**src/rtl/fetch_queue.sv**
```systemverilog
`default_nettype none
// ============================================================================
//  Module   : fetch_queue
//  Purpose  : Instruction-fetch front end. Generates sequential fetch
//             addresses, drives a synchronous (one-cycle latency) instruction
//             SRAM, and buffers returned {instr, pc} pairs in a DEPTH-entry
//             circular queue that decode pops from. Absorbs decode stalls
//             without refetching and flushes stale work on a redirect.
//  Revision : 1.0 - initial release
// ============================================================================
module fetch_queue #(
    parameter int               WIDTH    = 32,
    parameter int               DEPTH    = 4,
    parameter logic [WIDTH-1:0] RESET_PC = 32'hBFC0_0000,
    parameter int               PC_STEP  = 4
) (
    input  logic                       clk,
    input  logic                       rst,             // async, active-low
    output logic                       inst_sram_en,
    output logic [WIDTH-1:0]           inst_sram_addr,
    input  logic [WIDTH-1:0]           inst_sram_rdata,
    input  logic                       redirect_valid,
    input  logic [WIDTH-1:0]           redirect_pc,
    input  logic                       deq_ready,
    output logic                       deq_valid,
    output logic [WIDTH-1:0]           deq_instr,
    output logic [WIDTH-1:0]           deq_pc,
    output logic [$clog2(DEPTH+1)-1:0] count
);

    // ------------------------------------------------------------------------
    // Derived constants
    // ------------------------------------------------------------------------
    localparam int               c_PW        = (DEPTH > 1) ? $clog2(DEPTH) : 1;
    localparam int               c_CW        = $clog2(DEPTH + 1);
    localparam int               c_CWX       = c_CW + 1;
    localparam logic [c_CWX-1:0] c_DEPTH_EXT = c_CWX'(DEPTH);
    localparam logic [WIDTH-1:0] c_STEP      = WIDTH'(PC_STEP);

    // ------------------------------------------------------------------------
    // State
    // ------------------------------------------------------------------------
    // Fetch side: next address to request and the single request in flight.
    logic [WIDTH-1:0] fpc_q,      fpc_d;
    logic             req_v_q,    req_v_d;
    logic [WIDTH-1:0] req_pc_q,   req_pc_d;
    logic             req_kill_q, req_kill_d;

    // Queue side: pointers wrap naturally because DEPTH is a power of two.
    logic [c_PW-1:0]  wr_ptr_q,   wr_ptr_d;
    logic [c_PW-1:0]  rd_ptr_q,   rd_ptr_d;
    logic [c_CW-1:0]  count_q,    count_d;

    // Entry storage carries no reset; count_q alone defines validity.
    logic [WIDTH-1:0] instr_mem_q [DEPTH];
    logic [WIDTH-1:0] pc_mem_q    [DEPTH];

    // ------------------------------------------------------------------------
    // Control decode
    // ------------------------------------------------------------------------
    logic [c_CWX-1:0] w_occupancy;   // queued entries plus the one in flight
    logic             w_issue;
    logic             w_capture;
    logic             w_fire;

    // Reserve a slot for the outstanding request so the returning data always
    // has a home; only registered state feeds this, keeping deq_ready off the
    // SRAM enable path.
    assign w_occupancy = {1'b0, count_q} + {{c_CW{1'b0}}, req_v_q};
    assign w_issue     = rst & ~redirect_valid & (w_occupancy < c_DEPTH_EXT);

    // Data returned in a redirect cycle belongs to the old path and is dropped.
    assign w_capture   = req_v_q & ~req_kill_q & ~redirect_valid;

    assign deq_valid   = (count_q != '0);
    assign w_fire      = deq_valid & deq_ready;

    // ------------------------------------------------------------------------
    // Outputs
    // ------------------------------------------------------------------------
    assign inst_sram_en   = w_issue;
    assign inst_sram_addr = fpc_q;
    assign deq_instr      = deq_valid ? instr_mem_q[rd_ptr_q] : '0;
    assign deq_pc         = deq_valid ? pc_mem_q[rd_ptr_q]    : '0;
    assign count          = count_q;

    // Next-state for the fetch address and the in-flight request tracker.
    always_comb begin
        fpc_d      = fpc_q;
        req_v_d    = 1'b0;
        req_pc_d   = req_pc_q;
        req_kill_d = req_kill_q;
        if (redirect_valid) begin
            // Restart fetch at the target; anything outstanding is stale.
            fpc_d      = redirect_pc;
            req_kill_d = 1'b1;
        end else if (w_issue) begin
            fpc_d      = fpc_q + c_STEP;
            req_v_d    = 1'b1;
            req_pc_d   = fpc_q;
            req_kill_d = 1'b0;
        end
    end

    // Next-state for queue pointers and occupancy.
    always_comb begin
        wr_ptr_d = wr_ptr_q + c_PW'(w_capture);
        rd_ptr_d = rd_ptr_q + c_PW'(w_fire);
        count_d  = count_q + c_CW'(w_capture) - c_CW'(w_fire);
        if (redirect_valid) begin
            // A firing head is simply consumed; everything behind it is
            // discarded by collapsing the read pointer onto the write pointer.
            rd_ptr_d = wr_ptr_q;
            count_d  = '0;
        end
    end

    // Control registers with asynchronous active-low reset.
    always_ff @(posedge clk or negedge rst) begin
        if (!rst) begin
            fpc_q      <= RESET_PC;
            req_v_q    <= 1'b0;
            req_pc_q   <= '0;
            req_kill_q <= 1'b0;
            wr_ptr_q   <= '0;
            rd_ptr_q   <= '0;
            count_q    <= '0;
        end else begin
            fpc_q      <= fpc_d;
            req_v_q    <= req_v_d;
            req_pc_q   <= req_pc_d;
            req_kill_q <= req_kill_d;
            wr_ptr_q   <= wr_ptr_d;
            rd_ptr_q   <= rd_ptr_d;
            count_q    <= count_d;
        end
    end

    // Entry write: store returned instruction alongside the PC that fetched it.
    always_ff @(posedge clk) begin
        if (w_capture) begin
            instr_mem_q[wr_ptr_q] <= inst_sram_rdata;
            pc_mem_q[wr_ptr_q]    <= req_pc_q;
        end
    end

endmodule
`default_nettype wire

```
**config.mk**
```make
export PLATFORM = asap7
export DESIGN_NAME = fetch_queue
export DESIGN_NICKNAME = d
export VERILOG_FILES = /design/src/rtl/fetch_queue.sv
export SDC_FILE = /design/constraint.sdc
export NUM_CORES = 1
export LEC_CHECK = 0
export BUFFER_PORTS_ARGS = -buffer_cell BUFx2_ASAP7_75t_R
export CAP_MARGIN = 30
export CORE_MARGIN = 1.5
export CORE_UTILIZATION = 35
export CORNER = TC
export CTS_BUF_LIST = BUFx8_ASAP7_75t_R
export DETAILED_ROUTE_END_ITERATION = 16
export PLACE_DENSITY_LB_ADDON = 0.1
export SYNTH_ARGS = -nofsm -noshare
export SYNTH_HDL_FRONTEND = slang
export SYNTH_SLANG_ARGS = --single-unit
```
**constraint.sdc**
```tcl
# times in ps, capacitances in fF
create_clock -name clk -period 370 [get_ports clk]
set_input_delay 0 -clock clk [delete_from_list [all_inputs] [get_ports clk]]
set_output_delay 0 -clock clk [all_outputs]
set_load 2 [all_outputs]
```
Yosys cells after proc, flatten, opt, wreduce, memory -nomap -nowiden
Memories as Yosys holds them, arrays and structs flattened.
Cells that the tools add are included.
{"block": "word_totals", "out_inout_bits": 101, "memories": 2, "inputBits": 68, "ff_bits": 73, "mem_bits_rw": 256, "wordCells": 38}
{"block": "op_classes", "add_sub_neg": 6, "order_cmp": 1, "bitwise_logic": 7, "reduce_logical": 3, "muxes": 12}
{"name": "instr_mem_q", "words": 4, "word_bits": 32, "read_ports": 1, "rd_clocked_by_memory_dff": 0, "write_ports": 1, "line": "55", "rtl": "logic [WIDTH-1:0] instr_mem_q [DEPTH];"}
{"name": "pc_mem_q", "words": 4, "word_bits": 32, "read_ports": 1, "rd_clocked_by_memory_dff": 0, "write_ports": 1, "line": "56", "rtl": "logic [WIDTH-1:0] pc_mem_q [DEPTH];"}
{"op": "32-bit 2-to-1 mux", "n": 4}
{"op": "32-bit by 3-bit adder with 32-bit output, second input constant", "n": 1}
{"op": "1-bit 2-to-1 mux", "n": 6}
{"op": "1-bit AND", "n": 5}
{"op": "2-bit by 1-bit adder with 2-bit output", "n": 2}
{"op": "3-bit by 1-bit adder with 4-bit output", "n": 1}
{"op": "4-bit by 3-bit less-than comparator with 1-bit output, second input constant", "n": 1}
{"op": "3-bit by 1-bit adder with 3-bit output", "n": 1}
{"op": "3-bit 2-to-1 mux", "n": 1}
{"op": "3-bit nonzero test", "n": 1}
{"op": "3-bit by 1-bit subtractor with 3-bit output", "n": 1}
{"op": "2-bit 2-to-1 mux", "n": 1}
{"op": "1-bit NOT", "n": 2}
{"op": "2-bit AND reduction", "n": 1}
{"op": "2-bit nonzero test", "n": 1}

Logic depth before layout (Yosys ltp)
Gate-level depths: netlist of run 1.
{"block": "logic_depth", "depth_word": 6, "mapped_depth": 8, "mapped_depth_nobuf": 8}

Worst setup path after synthesis of run 1
OpenSTA, ideal clock, no wires.
{"block": "synth_path", "path_kind": "reg-to-reg", "startpoint": "register count_q[2] (netlist: count[2])", "endpoint": "register count_q[2] (netlist: count[2])", "path_slack_ps": 57.0, "required_time_ps": 351.2, "n_path_buf": 0, "setup_time_ps": 18.8, "period_less_slack_ps": 313.0, "path_stages_with_launch": 9, "t_arrival_ps": 294.3, "path_cell_list": "DFFASRHQNx1 NAND3x1 NAND2x1 XNOR2x2 OR2x2 FAx1 XNOR2x2 XNOR2x2 AND2x2"}
{"block": "synth_via", "elab_chain_len": 4, "word_cells_on_any_way": 5, "cone_classes": "add/sub (2); mux (1); bitwise (1); reduce/logical (1)"}
{"element": "start: declaration", "line": "52", "rtl": "logic [c_CW-1:0] count_q, count_d;"}
{"element": "start signal: assignment", "line": "135", "rtl": "count_q <= count_d;"}
{"element": "parallel branches: the longest is 2 deep, another holds 3-bit by 1-bit adder with 3-bit output"}
{"element": "3-bit by 1-bit subtractor with 3-bit output (*)", "line": "109", "rtl": "count_d = count_q + c_CW'(w_capture) - c_CW'(w_fire);"}
{"element": "3-bit 2-to-1 mux (*)", "line": "110", "rtl": "if (redirect_valid) begin"}
{"element": "named net count_d[2]", "line": "52"}
Mark *: on every way through the listed nets, which the timed path passes.
A chain may end at the register's enable or synchronous reset.

Worst setup path after layout of run 1
{"block": "layout_path", "startpoint": "register rd_ptr_q[1]", "endpoint": "output port deq_pc[3]"}
{"block": "layout_via", "elab_chain_len": 2}
{"element": "start: declaration", "line": "51", "rtl": "logic [c_PW-1:0] rd_ptr_q, rd_ptr_d;"}
{"element": "start signal: assignment", "line": "134", "rtl": "rd_ptr_q <= rd_ptr_d;"}
{"element": "memory 4 x 32 bit"}
{"element": "32-bit 2-to-1 mux", "line": "84", "rtl": "assign deq_pc = deq_valid ? pc_mem_q[rd_ptr_q] : '0;"}
{"element": "end: declaration", "line": "27", "rtl": "output logic [WIDTH-1:0] deq_pc,"}
No other way between the ends.

==> metrics.md, run 1 <==
| Metric | Value |
|---|---|
| CP Cell Sequence | `BUFx3, BUFx10, OA211x2, OA21x2, BUFx2` |
| Largest net degree at the start of global routing | `93` |
| IO Port Bufs | `168` |
| Synth Register Bits | `329` |
| Worst-Margin Slew | `174.3 ps` |
| Sequential element share of the synthesized area | `45.64%` |
| RD Place Congestion | `0.5341` |
| Number of synthesis warnings | `1` |
| FFs w/ async S/R, synth | `22.19%` |
| Synthesized instance count | `1697` |
| Status | `finished, final reports clean` |
| Rows | `93` |
| Synth Area per Inst | `0.1321 sq um` |
| FF-to-FF Start | `inst_sram_addr[11]$_DFFE_PN0P_` |
| Peak VDD IR | `5402 uV` |
| Unique masters post-synth | `37` |
| CP Data Required Time | `370 ps` |
| Minimum clock period | `369.0 ps` |
| Slowest cell delay on critical path | `70 ps` |
| CTS root buffer | `BUFx8` |
| WS Path Type | `reg -> out` |
| Number of global-route vias before repair | `15090` |
| HP Class | `in -> reg` |
| Die height | `28.31 microns` |
| Clock Pin Slew Worst Setup and Hold Paths | `15 ps` |
| Reg2reg setup slack | `12 ps` |
| DRT Wirelength | `5.320 mm` |
| Post-DP Area | `241.2 sq um` |
| Setup bufs post-CTS | `0` |
| Slowest stage cell, crit path | `DFFASRHQNx1` |
| Initial core utilization | `35.33%` |
| Post-Syn Area | `224.2 sq um` |
| Maximum clock path buffer count | `3` |
| Element type at the critical path end | `output port` |
| Setup Skew | `5.650 ps` |
| Fillers | `3267` |
| Initial drt markers | `381` |
| Clock latency on the worst-skew pair | `85 ps` |
| Worst Path Max Fanout | `60` |
| Multi-input gate area | `104.7 sq um` |
| Die area | `801.5 sq um` |
| H-tree levels | `2` |
| Tot GR Track Use | `7.877%` |
| Post-synth top flop | `DFFHQNx1` |
| Crit path DAT | `369 ps` |
| Worst Reg-to-Reg Cells | `6` |
| Antenna Nets Post-Route | `0` |
| Max-cap viol count | `0` |
| Worst Setup Start Kind | `register` |
| WHS Endpoint | `instr_mem_q[1][6]$_DFFE_PP_` |
| Final Hold Viols | `0` |
| DRC Markers | `0` |
| Hpwl dp | `3.193 mm` |
| GRT Residual Overflow | `0` |
| Clk sinks | `329` |
| Relative slew margins | `45.52%` |
| RSZ-0062 raised after global routing | `false` |
| Sequential Area | `102.3 sq um` |
| Tot Pwr | `5.247 mW` |
| Nets@finish | `2256` |
| DIE WIDTH | `28.31 microns` |
| Antenna diodes | `0` |
| Endpoints failing setup | `0` |
| Pre-antenna DRT Iters | `4` |
| Hold path cells | `6` |
| Drt wl/cell | `2.168 microns` |
| Max Transition Viols Final | `0` |
| Worst r2r dst | `inst_sram_addr[28]$_DFFE_PN1P_` |
| Area of the core | `634.6 sq um` |
| Utilization after layout | `43.15%` |
| Sum of negative setup slack | `0 ps` |
| Crit share post-route | `99.72%` |
| Leak Pwr | `235.1 nW` |
| Ratio of cells with drive above 1 in the final layout | `46.06%` |
| First-pass GRT wire length | `8.148 mm` |
| Final instance area | `273.8 sq um` |
| CTS tree | `done` |
| CTS Buf Count | `43` |
| FMAX | `2.710 GHz` |
| Hold Path Origin | `inst_sram_rdata[6]` |
| Via count | `16400` |
| Pwr/cell area | `19160 mW/mm^2` |
| Area grow syn2layout | `22.13%` |
| Via/cell ratio | `6.681` |
| Io pins | `169` |
-- where the power goes --
group          total, mW  internal, mW  switching (mW)
Clock              0.915         0.521           0.395
Combinational       2.18          1.20           0.980
Sequential          2.15          1.83           0.324
-- timing repair --
| action | in CTS | in global routing |
|---|---|---|
| resized for setup | 2 | 5 |
| endpoints found under the setup margin | 64 | 60 |
| endpoints found under the hold margin | 197 | 0 |
| pin swaps | 0 | 13 |
| hold buffers | 297 | 0 |
-- placed cells by master (no fill, tap or decap), types with 71 or more instances in the layout --
master and n:
AO21x1 155, AOI21x1 71, OA211x2 132, INVx1 196, BUFx2 465, DFFHQNx1 256, NOR2x1 73, DFFASRHQNx1 73
AND2x2 149, OA21x2 159, NAND2x1 220, TIEHIx1 73
-- logic make-up (layout without fill, tap and decap cells) --
kind of cell	after synthesis	in the layout	share of synthesized area [%]
AOI/OAI and AO/OA	553	553	26.03
and+or+nand+nor	501	501	19.91
DFF	329	329	45.64
buffers and inverters	303	755	7.660
xor gates and xnor gates	9	9	0.6503
adders and majority gates	1	1	0.09104
other	1	73	0.01951
-- Yosys cell counts, drive strengths merged (10+ instances only) --
cell type | n | share of area (%)
OR3 | 17 | 0.66
DFFASRHQN | 73 | 12
DFFHQN | 256 | 33
AOI21 | 71 | 3.7
BUF | 126 | 4.2
AND2 | 149 | 5.8
NOR2 | 73 | 2.8
OA21 | 159 | 7.2
AO221 | 10 | 0.66
AO32 | 11 | 0.57
NAND2 | 220 | 8.6
INV | 177 | 3.5
OR4 | 11 | 0.51
OA211 | 132 | 6.9
AO21 | 155 | 6.0
-- stage by stage --
stage / std cells / hold WS, ps / worst slack (ps)
after floorplan: 1769 / -26.67 / 56.95
after global placement: 2077 / 1.959 / 39.30
after detailed placement: 2078 / 2.233 / 35.68
after CTS: 2454 / 1.505 / 2.902
after global routing: 2454 / 2.197 / 0.1083
final: 2454 / 8.301 / 1.043
-- per-layer routing --
layer	routed length (microns)	GRT usage, %	vias up
M7	0	0	-
M6	0	0	0
M5	106	1.256	0
M4	473	2.718	122
M3	2435	15.56	707
M2	2304	18.88	9017
M1	-	-	6549
-- critical path, delay by kind of cell, from the launching register on --
kind	cells	cell delay, ps
AO/OA/AOI/OAI	2	86
buffers and inverters	3	87
flip-flops	1	70
-- flip-flops by register name, indices dropped and copies added, names as in the netlist --
register	cells
inst_sram_addr	32
req_kill_q	1
rd_ptr_q	2
instr_mem_q	128
pc_mem_q	128
count	3
req_pc_q	32
wr_ptr_q	2
req_v_q	1
-- area by class of cell --
class	instances	area share (%)
multi-input cells	1064	38.22
flip-flops and latches	329	37.37
repair buffers	499	13.96
clock buffers	56	3.578
inverters	177	2.833
well taps	233	2.481
tie cells	73	1.166
clock inverters	23	0.3887
-- how the worst max path moves through the flow --
| stage | from | endpoint | slack (ps) | cells after the start |
|---|---|---|---|---|
| after detailed placement | inst_sram_addr[11]$_DFFE_PN0P_ | inst_sram_addr[28]$_DFFE_PN1P_ | 36 | 5 |
| final | rd_ptr_q[1]$_DFF_PN0_ | deq_pc[3] | 1 | 5 |
| after floorplan | count[2]$_DFF_PN0_ | count[2]$_DFF_PN0_ | 57 | 8 |
| after global placement | inst_sram_addr[11]$_DFFE_PN0P_ | inst_sram_addr[28]$_DFFE_PN1P_ | 39 | 5 |
| after CTS | rd_ptr_q[0]$_DFF_PN0_ | deq_pc[15] | 3 | 4 |
| after global routing | rd_ptr_q[1]$_DFF_PN0_ | deq_instr[14] | 0.1 | 4 |
No activity file was read; power rests on OpenSTA's default activity.
==> run 2, diff against run 1 <==
==> constraint.sdc (replaced) <==
# times in ps, capacitances in fF
create_clock -name clk -period 400 [get_ports clk]
set_input_delay 0 -clock clk [delete_from_list [all_inputs] [get_ports clk]]
set_output_delay 0 -clock clk [all_outputs]
set_load 2 [all_outputs]
==> metrics.md, run 2 (synthesized netlist as in run 1, its figures left out) <==
| Metric | Value |
|---|---|
| CTS tree | `done` |
| Number of global-route vias before repair | `15200` |
| Initial core utilization | `35.33%` |
| Io pins | `169` |
| RSZ-0062 raised after global routing | `false` |
| Tot GR Track Use | `7.960%` |
| Relative slew margins | `21.67%` |
| Area grow syn2layout | `22.02%` |
| Top Registers | `instr_mem_q x128, pc_mem_q x128` |
| Initial drt markers | `370` |
| Utilization after layout | `43.11%` |
| Antenna Nets Post-Route | `0` |
| Final instance area | `273.6 sq um` |
| DP Worst Slack | `54.73 ps` |
| WS Path Type | `reg -> out` |
| Sum of negative setup slack | `0 ps` |
| Clock latency on the worst-skew pair | `85 ps` |
| Nets@finish | `2251` |
| H-tree levels | `2` |
| Fillers | `3258` |
| DRC Markers | `0` |
| Die height | `28.31 microns` |
| Post-DP Area | `240.6 sq um` |
| Area of the core | `634.6 sq um` |
| GRT Residual Overflow | `0` |
| Sequential Area | `102.3 sq um` |
| Commonest non-fill, non-tap cell in the layout | `BUFx2` |
| M3 WL | `2.414 mm` |
| Wire length on M4 | `426 microns` |
| RD Place Congestion | `0.5308` |
| Peak VDD IR | `4382 uV` |
| Multi-input gate area | `104.7 sq um` |
| Max Transition Viols Final | `0` |
| Drt wl/cell | `2.175 microns` |
| Endpoints failing setup | `0` |
| Clock Pin Slew Worst Setup and Hold Paths | `15 ps` |
| Minimum clock period | `393.7 ps` |
| Leak Pwr | `234.8 nW` |
| DIE WIDTH | `28.31 microns` |
| Maximum clock path buffer count | `3` |
| Final Hold Viols | `0` |
| Die area | `801.5 sq um` |
| First-pass GRT wire length | `8.243 mm` |
| Element type at the critical path end | `output port` |
| Worst Setup Start Kind | `register` |
| Crit share post-route | `98.41%` |
| Status | `finished, final reports clean` |
| Max-cap viol count | `0` |
| Pwr/cell area | `17780 mW/mm^2` |
| Via count | `16360` |
| Rows | `93` |
| CP Data Required Time | `400 ps` |
| Antenna diodes | `0` |
| FMAX | `2.540 GHz` |
| Ratio of cells with drive above 1 in the final layout | `46.00%` |
| IO Port Bufs | `168` |
| Wl on M2 | `2.352 mm` |
| DRT Wirelength | `5.324 mm` |
| Final worst slack | `6.350 ps` |
| Largest net degree at the start of global routing | `124` |
| Setup Skew | `5.129 ps` |
| Crit path DAT | `394 ps` |
| Clk sinks | `329` |
| Via/cell ratio | `6.683` |
| Worst Path Max Fanout | `123` |
| CTS root buffer | `BUFx8` |
| Hpwl dp | `3.144 mm` |
| HP Class | `in -> reg` |
| Setup bufs post-CTS | `0` |
| Worst-Margin Slew | `250.6 ps` |
| Pre-antenna DRT Iters | `4` |
| Most frequent cells in the layout | `466 x BUFx2, 256 x DFFHQNx1, 220 x NAND2x1` |
| CTS Buf Count | `43` |
==> run 2: changes by cell type in the layout (fill, tap and decap cells not counted), sizes merged <==
| cell | delta |
|---|---|
| BUF | -5 |
| INV | -1 |
==> run 2: layout make-up <==
class | count | area share (%)
multi-input combinational | 1064 | 38.26
sequential | 329 | 37.40
tap | 233 | 2.483
inverter | 177 | 2.835
clock inverter | 22 | 0.3837
clock buffer | 56 | 3.581
tie | 73 | 1.167
timing repair buffer | 494 | 13.89
==> run 2: critical path, cell delays in order, from the launching register on <==
cell	delay (ps)
DFFASRHQNx1	65
BUFx10	47
OA211x2	76
OA21x2	27
BUFx2	22
==> run 2: metal layers <==
layer	track usage, %	part of all wire (%)	vias up
M7	0	0	-
M6	0	0	0
M5	1.430	2.5	0
M4	2.378	8.0	132
M3	15.43	45	727
M2	19.62	44	8963
M1	-	-	6539
==> run 2: metrics by stage <==
step           hold slack, ps  cells  total power, mW
6_report                8.737   2448            4.863
5_1_grt                 2.078   2448            5.067
4_1_cts                0.6711   2447            4.901
3_5_place_dp            2.512   2071            3.964
3_3_place_gp            2.193   2070            3.954
2_1_floorplan          -26.67   1769            3.553
==> run 2: repair_timing <==
action                    CTS  global route
gates resized for setup     0             0
hold buffers              298             0
hold endpoints to repair  199             0
==> run 2: final timing paths <==
check | from | slack (ps) | to | cells past startpoint
worst max-delay path | rd_ptr_q[1]$_DFF_PN0_ | 6 | deq_instr[17] | 4
worst min-delay path | redirect_pc[16] | 9 | inst_sram_addr[16]$_DFFE_PN0P_ | 6
worst max register to register | count[0]$_DFF_PN0_ | 19 | inst_sram_addr[20]$_DFFE_PN0P_ | 8
worst min register to register | pc_mem_q[0][20]$_DFFE_PP_ | 55 | pc_mem_q[0][20]$_DFFE_PP_ | 1
max in group asynchronous | rst | 273 | inst_sram_addr[31]$_DFFE_PN1P_ | 8
min in group asynchronous | rst | 16 | req_pc_q[30]$_DFFE_PN0P_ | 7
==> run 2: power by group <==
group / internal [mW] / leakage (nW) / switching (mW)
Clock: 0.482 / 14.1 / 0.364
Combinational: 1.12 / 150 / 0.906
Sequential: 1.69 / 70.4 / 0.301
==> run 3, diff against run 2 <==
--- a/config.mk
+++ b/config.mk
@@ -8,7 +8,7 @@
 export BUFFER_PORTS_ARGS = -buffer_cell BUFx2_ASAP7_75t_R
 export CAP_MARGIN = 30
 export CORE_MARGIN = 1.5
-export CORE_UTILIZATION = 35
+export CORE_UTILIZATION = 30
 export CORNER = TC
 export CTS_BUF_LIST = BUFx8_ASAP7_75t_R
 export DETAILED_ROUTE_END_ITERATION = 16
==> metrics.md, run 3 (synthesized netlist as in run 1, its figures left out) <==
| Metric | Value |
|---|---|
| Clock Pin Slew Worst Setup and Hold Paths | `15 ps` |
| RSZ-0062 raised after global routing | `false` |
| Minimum clock period | `379.9 ps` |
| Hpwl dp | `3.452 mm` |
| Initial core utilization | `30.39%` |
| DP Worst Slack | `53.24 ps` |
| Worst-Margin Slew | `216.8 ps` |
| Crit share post-route | `94.96%` |
| CTS tree | `done` |
| Area grow syn2layout | `22.70%` |
| Pre-antenna DRT Iters | `4` |
| Pint | `3.306 mW` |
| Via count | `16480` |
| Endpoints failing setup | `0` |
| Clock latency on the worst-skew pair | `87 ps` |
| Maximum clock path buffer count | `3` |
| Initial drt markers | `317` |
| DRC Markers | `0` |
| Tot GR Track Use | `7.250%` |
| Tot Pwr | `4.901 mW` |
| Slowest stage cell, crit path | `BUFx3` |
| Via/cell ratio | `6.644` |
| Pwr/cell area | `17820 mW/mm^2` |
| Net Sw Frac | `32.55%` |
| Crit path DAT | `380 ps` |
| Nets@finish | `2264` |
| Worst Setup Start Kind | `register` |
| Rows | `100` |
| Status | `finished, final reports clean` |
| Relative slew margins | `32.26%` |
| Final Hold Viols | `0` |
| Leak Pwr | `236.2 nW` |
| Clk pwr share | `17.6%` |
| Wire length on M4 | `420 microns` |
| RD Place Congestion | `0.5246` |
| WS Path Type | `reg -> out` |
| Final worst slack | `20.15 ps` |
| DRT Wirelength | `5.616 mm` |
| CTS Buf Count | `44` |
| Die area | `920.4 sq um` |
| Cell family with most CP delay | `buffers and inverters` |
| Clk sinks | `329` |
| CTS root buffer | `BUFx8` |
| Worst Path Max Fanout | `40` |
| Most frequent cells in the layout | `471 x BUFx2, 256 x DFFHQNx1, 220 x NAND2x1` |
| Io pins | `169` |
| Element type at the critical path end | `output port` |
| Setup Skew | `5.510 ps` |
| WP buf/inv | `3` |
| First-pass GRT wire length | `8.589 mm` |
| Antenna Nets Post-Route | `0` |
| Wl on M2 | `2.490 mm` |
| Die height | `30.34 microns` |
| Combinational power share | `41.8%` |
| Ratio of cells with drive above 1 in the final layout | `46.39%` |
| Setup bufs post-CTS | `0` |
| Max-cap viol count | `0` |
| IO Port Bufs | `168` |
| H-tree levels | `2` |
| Max Transition Viols Final | `0` |
| Number of global-route vias before repair | `15330` |
| CP Cell Sequence | `BUFx6f, BUFx3, NAND2x1, OA211x2, OA21x2, BUFx2` |
| Largest net degree at the start of global routing | `88` |
| Peak VDD IR | `7102 uV` |
| Top Registers | `instr_mem_q x128, pc_mem_q x128` |
| Sum of negative setup slack | `0 ps` |
| Area of the core | `737.7 sq um` |
| FMAX | `2.633 GHz` |
| HP Class | `in -> reg` |
| DIE WIDTH | `30.34 microns` |
| Commonest non-fill, non-tap cell in the layout | `BUFx2` |
| Psw | `1.595 mW` |
| Drt wl/cell | `2.265 microns` |
| Slowest cell delay on critical path | `65 ps` |
| GRT Residual Overflow | `0` |
| Flop pwr share | `40.7%` |
| M3 WL | `2.576 mm` |
| Antenna diodes | `0` |
| CP Data Required Time | `400 ps` |
run 3: power by group through the flow:
stage               combinational (mW)  sequential (mW)  clock [mW]
floorplan                         1.57             1.98           0
finish                            2.05             1.99       0.860
global route                      2.17             2.02       0.916
detailed placement                1.97             2.03           0
CTS                               2.08             2.00       0.881
global placement                  1.95             2.03           0
run 3: routing by layer:
| layer | part of all wire (%) | global-route usage, % |
|---|---|---|
| M2 | 44 | 17.59 |
| M3 | 46 | 14.12 |
| M4 | 7.5 | 2.384 |
| M5 | 2.3 | 1.361 |
| M6 | 0 | 0 |
| M7 | 0 | 0 |
run 3: cell type report:
| type | count | area, sq um |
|---|---|---|
| inverter | 177 | 7.757 |
| sequential | 329 | 102.3 |
| fill | 3665 | 462.6 |
| clock buffer | 57 | 9.973 |
| multi-input combinational | 1064 | 104.7 |
| clock inverter | 23 | 1.152 |
| timing repair buffer | 506 | 38.72 |
| tie | 73 | 3.193 |
| tap | 251 | 7.319 |
run 3: worst min-delay path, stage by stage:
cell and delay, ps:
BUFx2 15, BUFx2 17, BUFx2 17, BUFx2 17
BUFx2 20, AO21x1 21
run 3: final timing paths:
path | start | to | slack (ps) | depth (start not counted)
setup / recovery | rd_ptr_q[1]$_DFF_PN0_ | deq_instr[14] | 20 | 6
hold / removal | inst_sram_rdata[6] | instr_mem_q[1][6]$_DFFE_PP_ | 9 | 6
setup reg to reg | inst_sram_addr[2]$_DFFE_PN0P_ | inst_sram_addr[28]$_DFFE_PN1P_ | 28 | 6
hold reg to reg | pc_mem_q[0][30]$_DFFE_PP_ | pc_mem_q[0][30]$_DFFE_PP_ | 55 | 1
max in group asynchronous | rst | inst_sram_addr[28]$_DFFE_PN1P_ | 281 | 6
min in group asynchronous | rst | count[2]$_DFF_PN0_ | 18 | 7
run 3: metrics by stage:
step / hold WS (ps) / utilization [%] / cells / instance area [sq um]
6_report: 8.915 / 37.29 / 2480 / 275.1
5_1_grt: 2.666 / 37.29 / 2480 / 275.1
4_1_cts: 0.3906 / 37.28 / 2480 / 275.1
3_5_place_dp: 12.27 / 32.78 / 2097 / 241.9
3_3_place_gp: 11.79 / 32.72 / 2096 / 241.4
2_1_floorplan: -26.67 / - / 1769 / 227.4
run 3: timing repair:
action / in CTS / in global routing
hold buffers: 303 / 0
gates resized for setup: 0 / 3
endpoints found under the hold margin: 189 / 0
endpoints found under the setup margin: 0 / 9
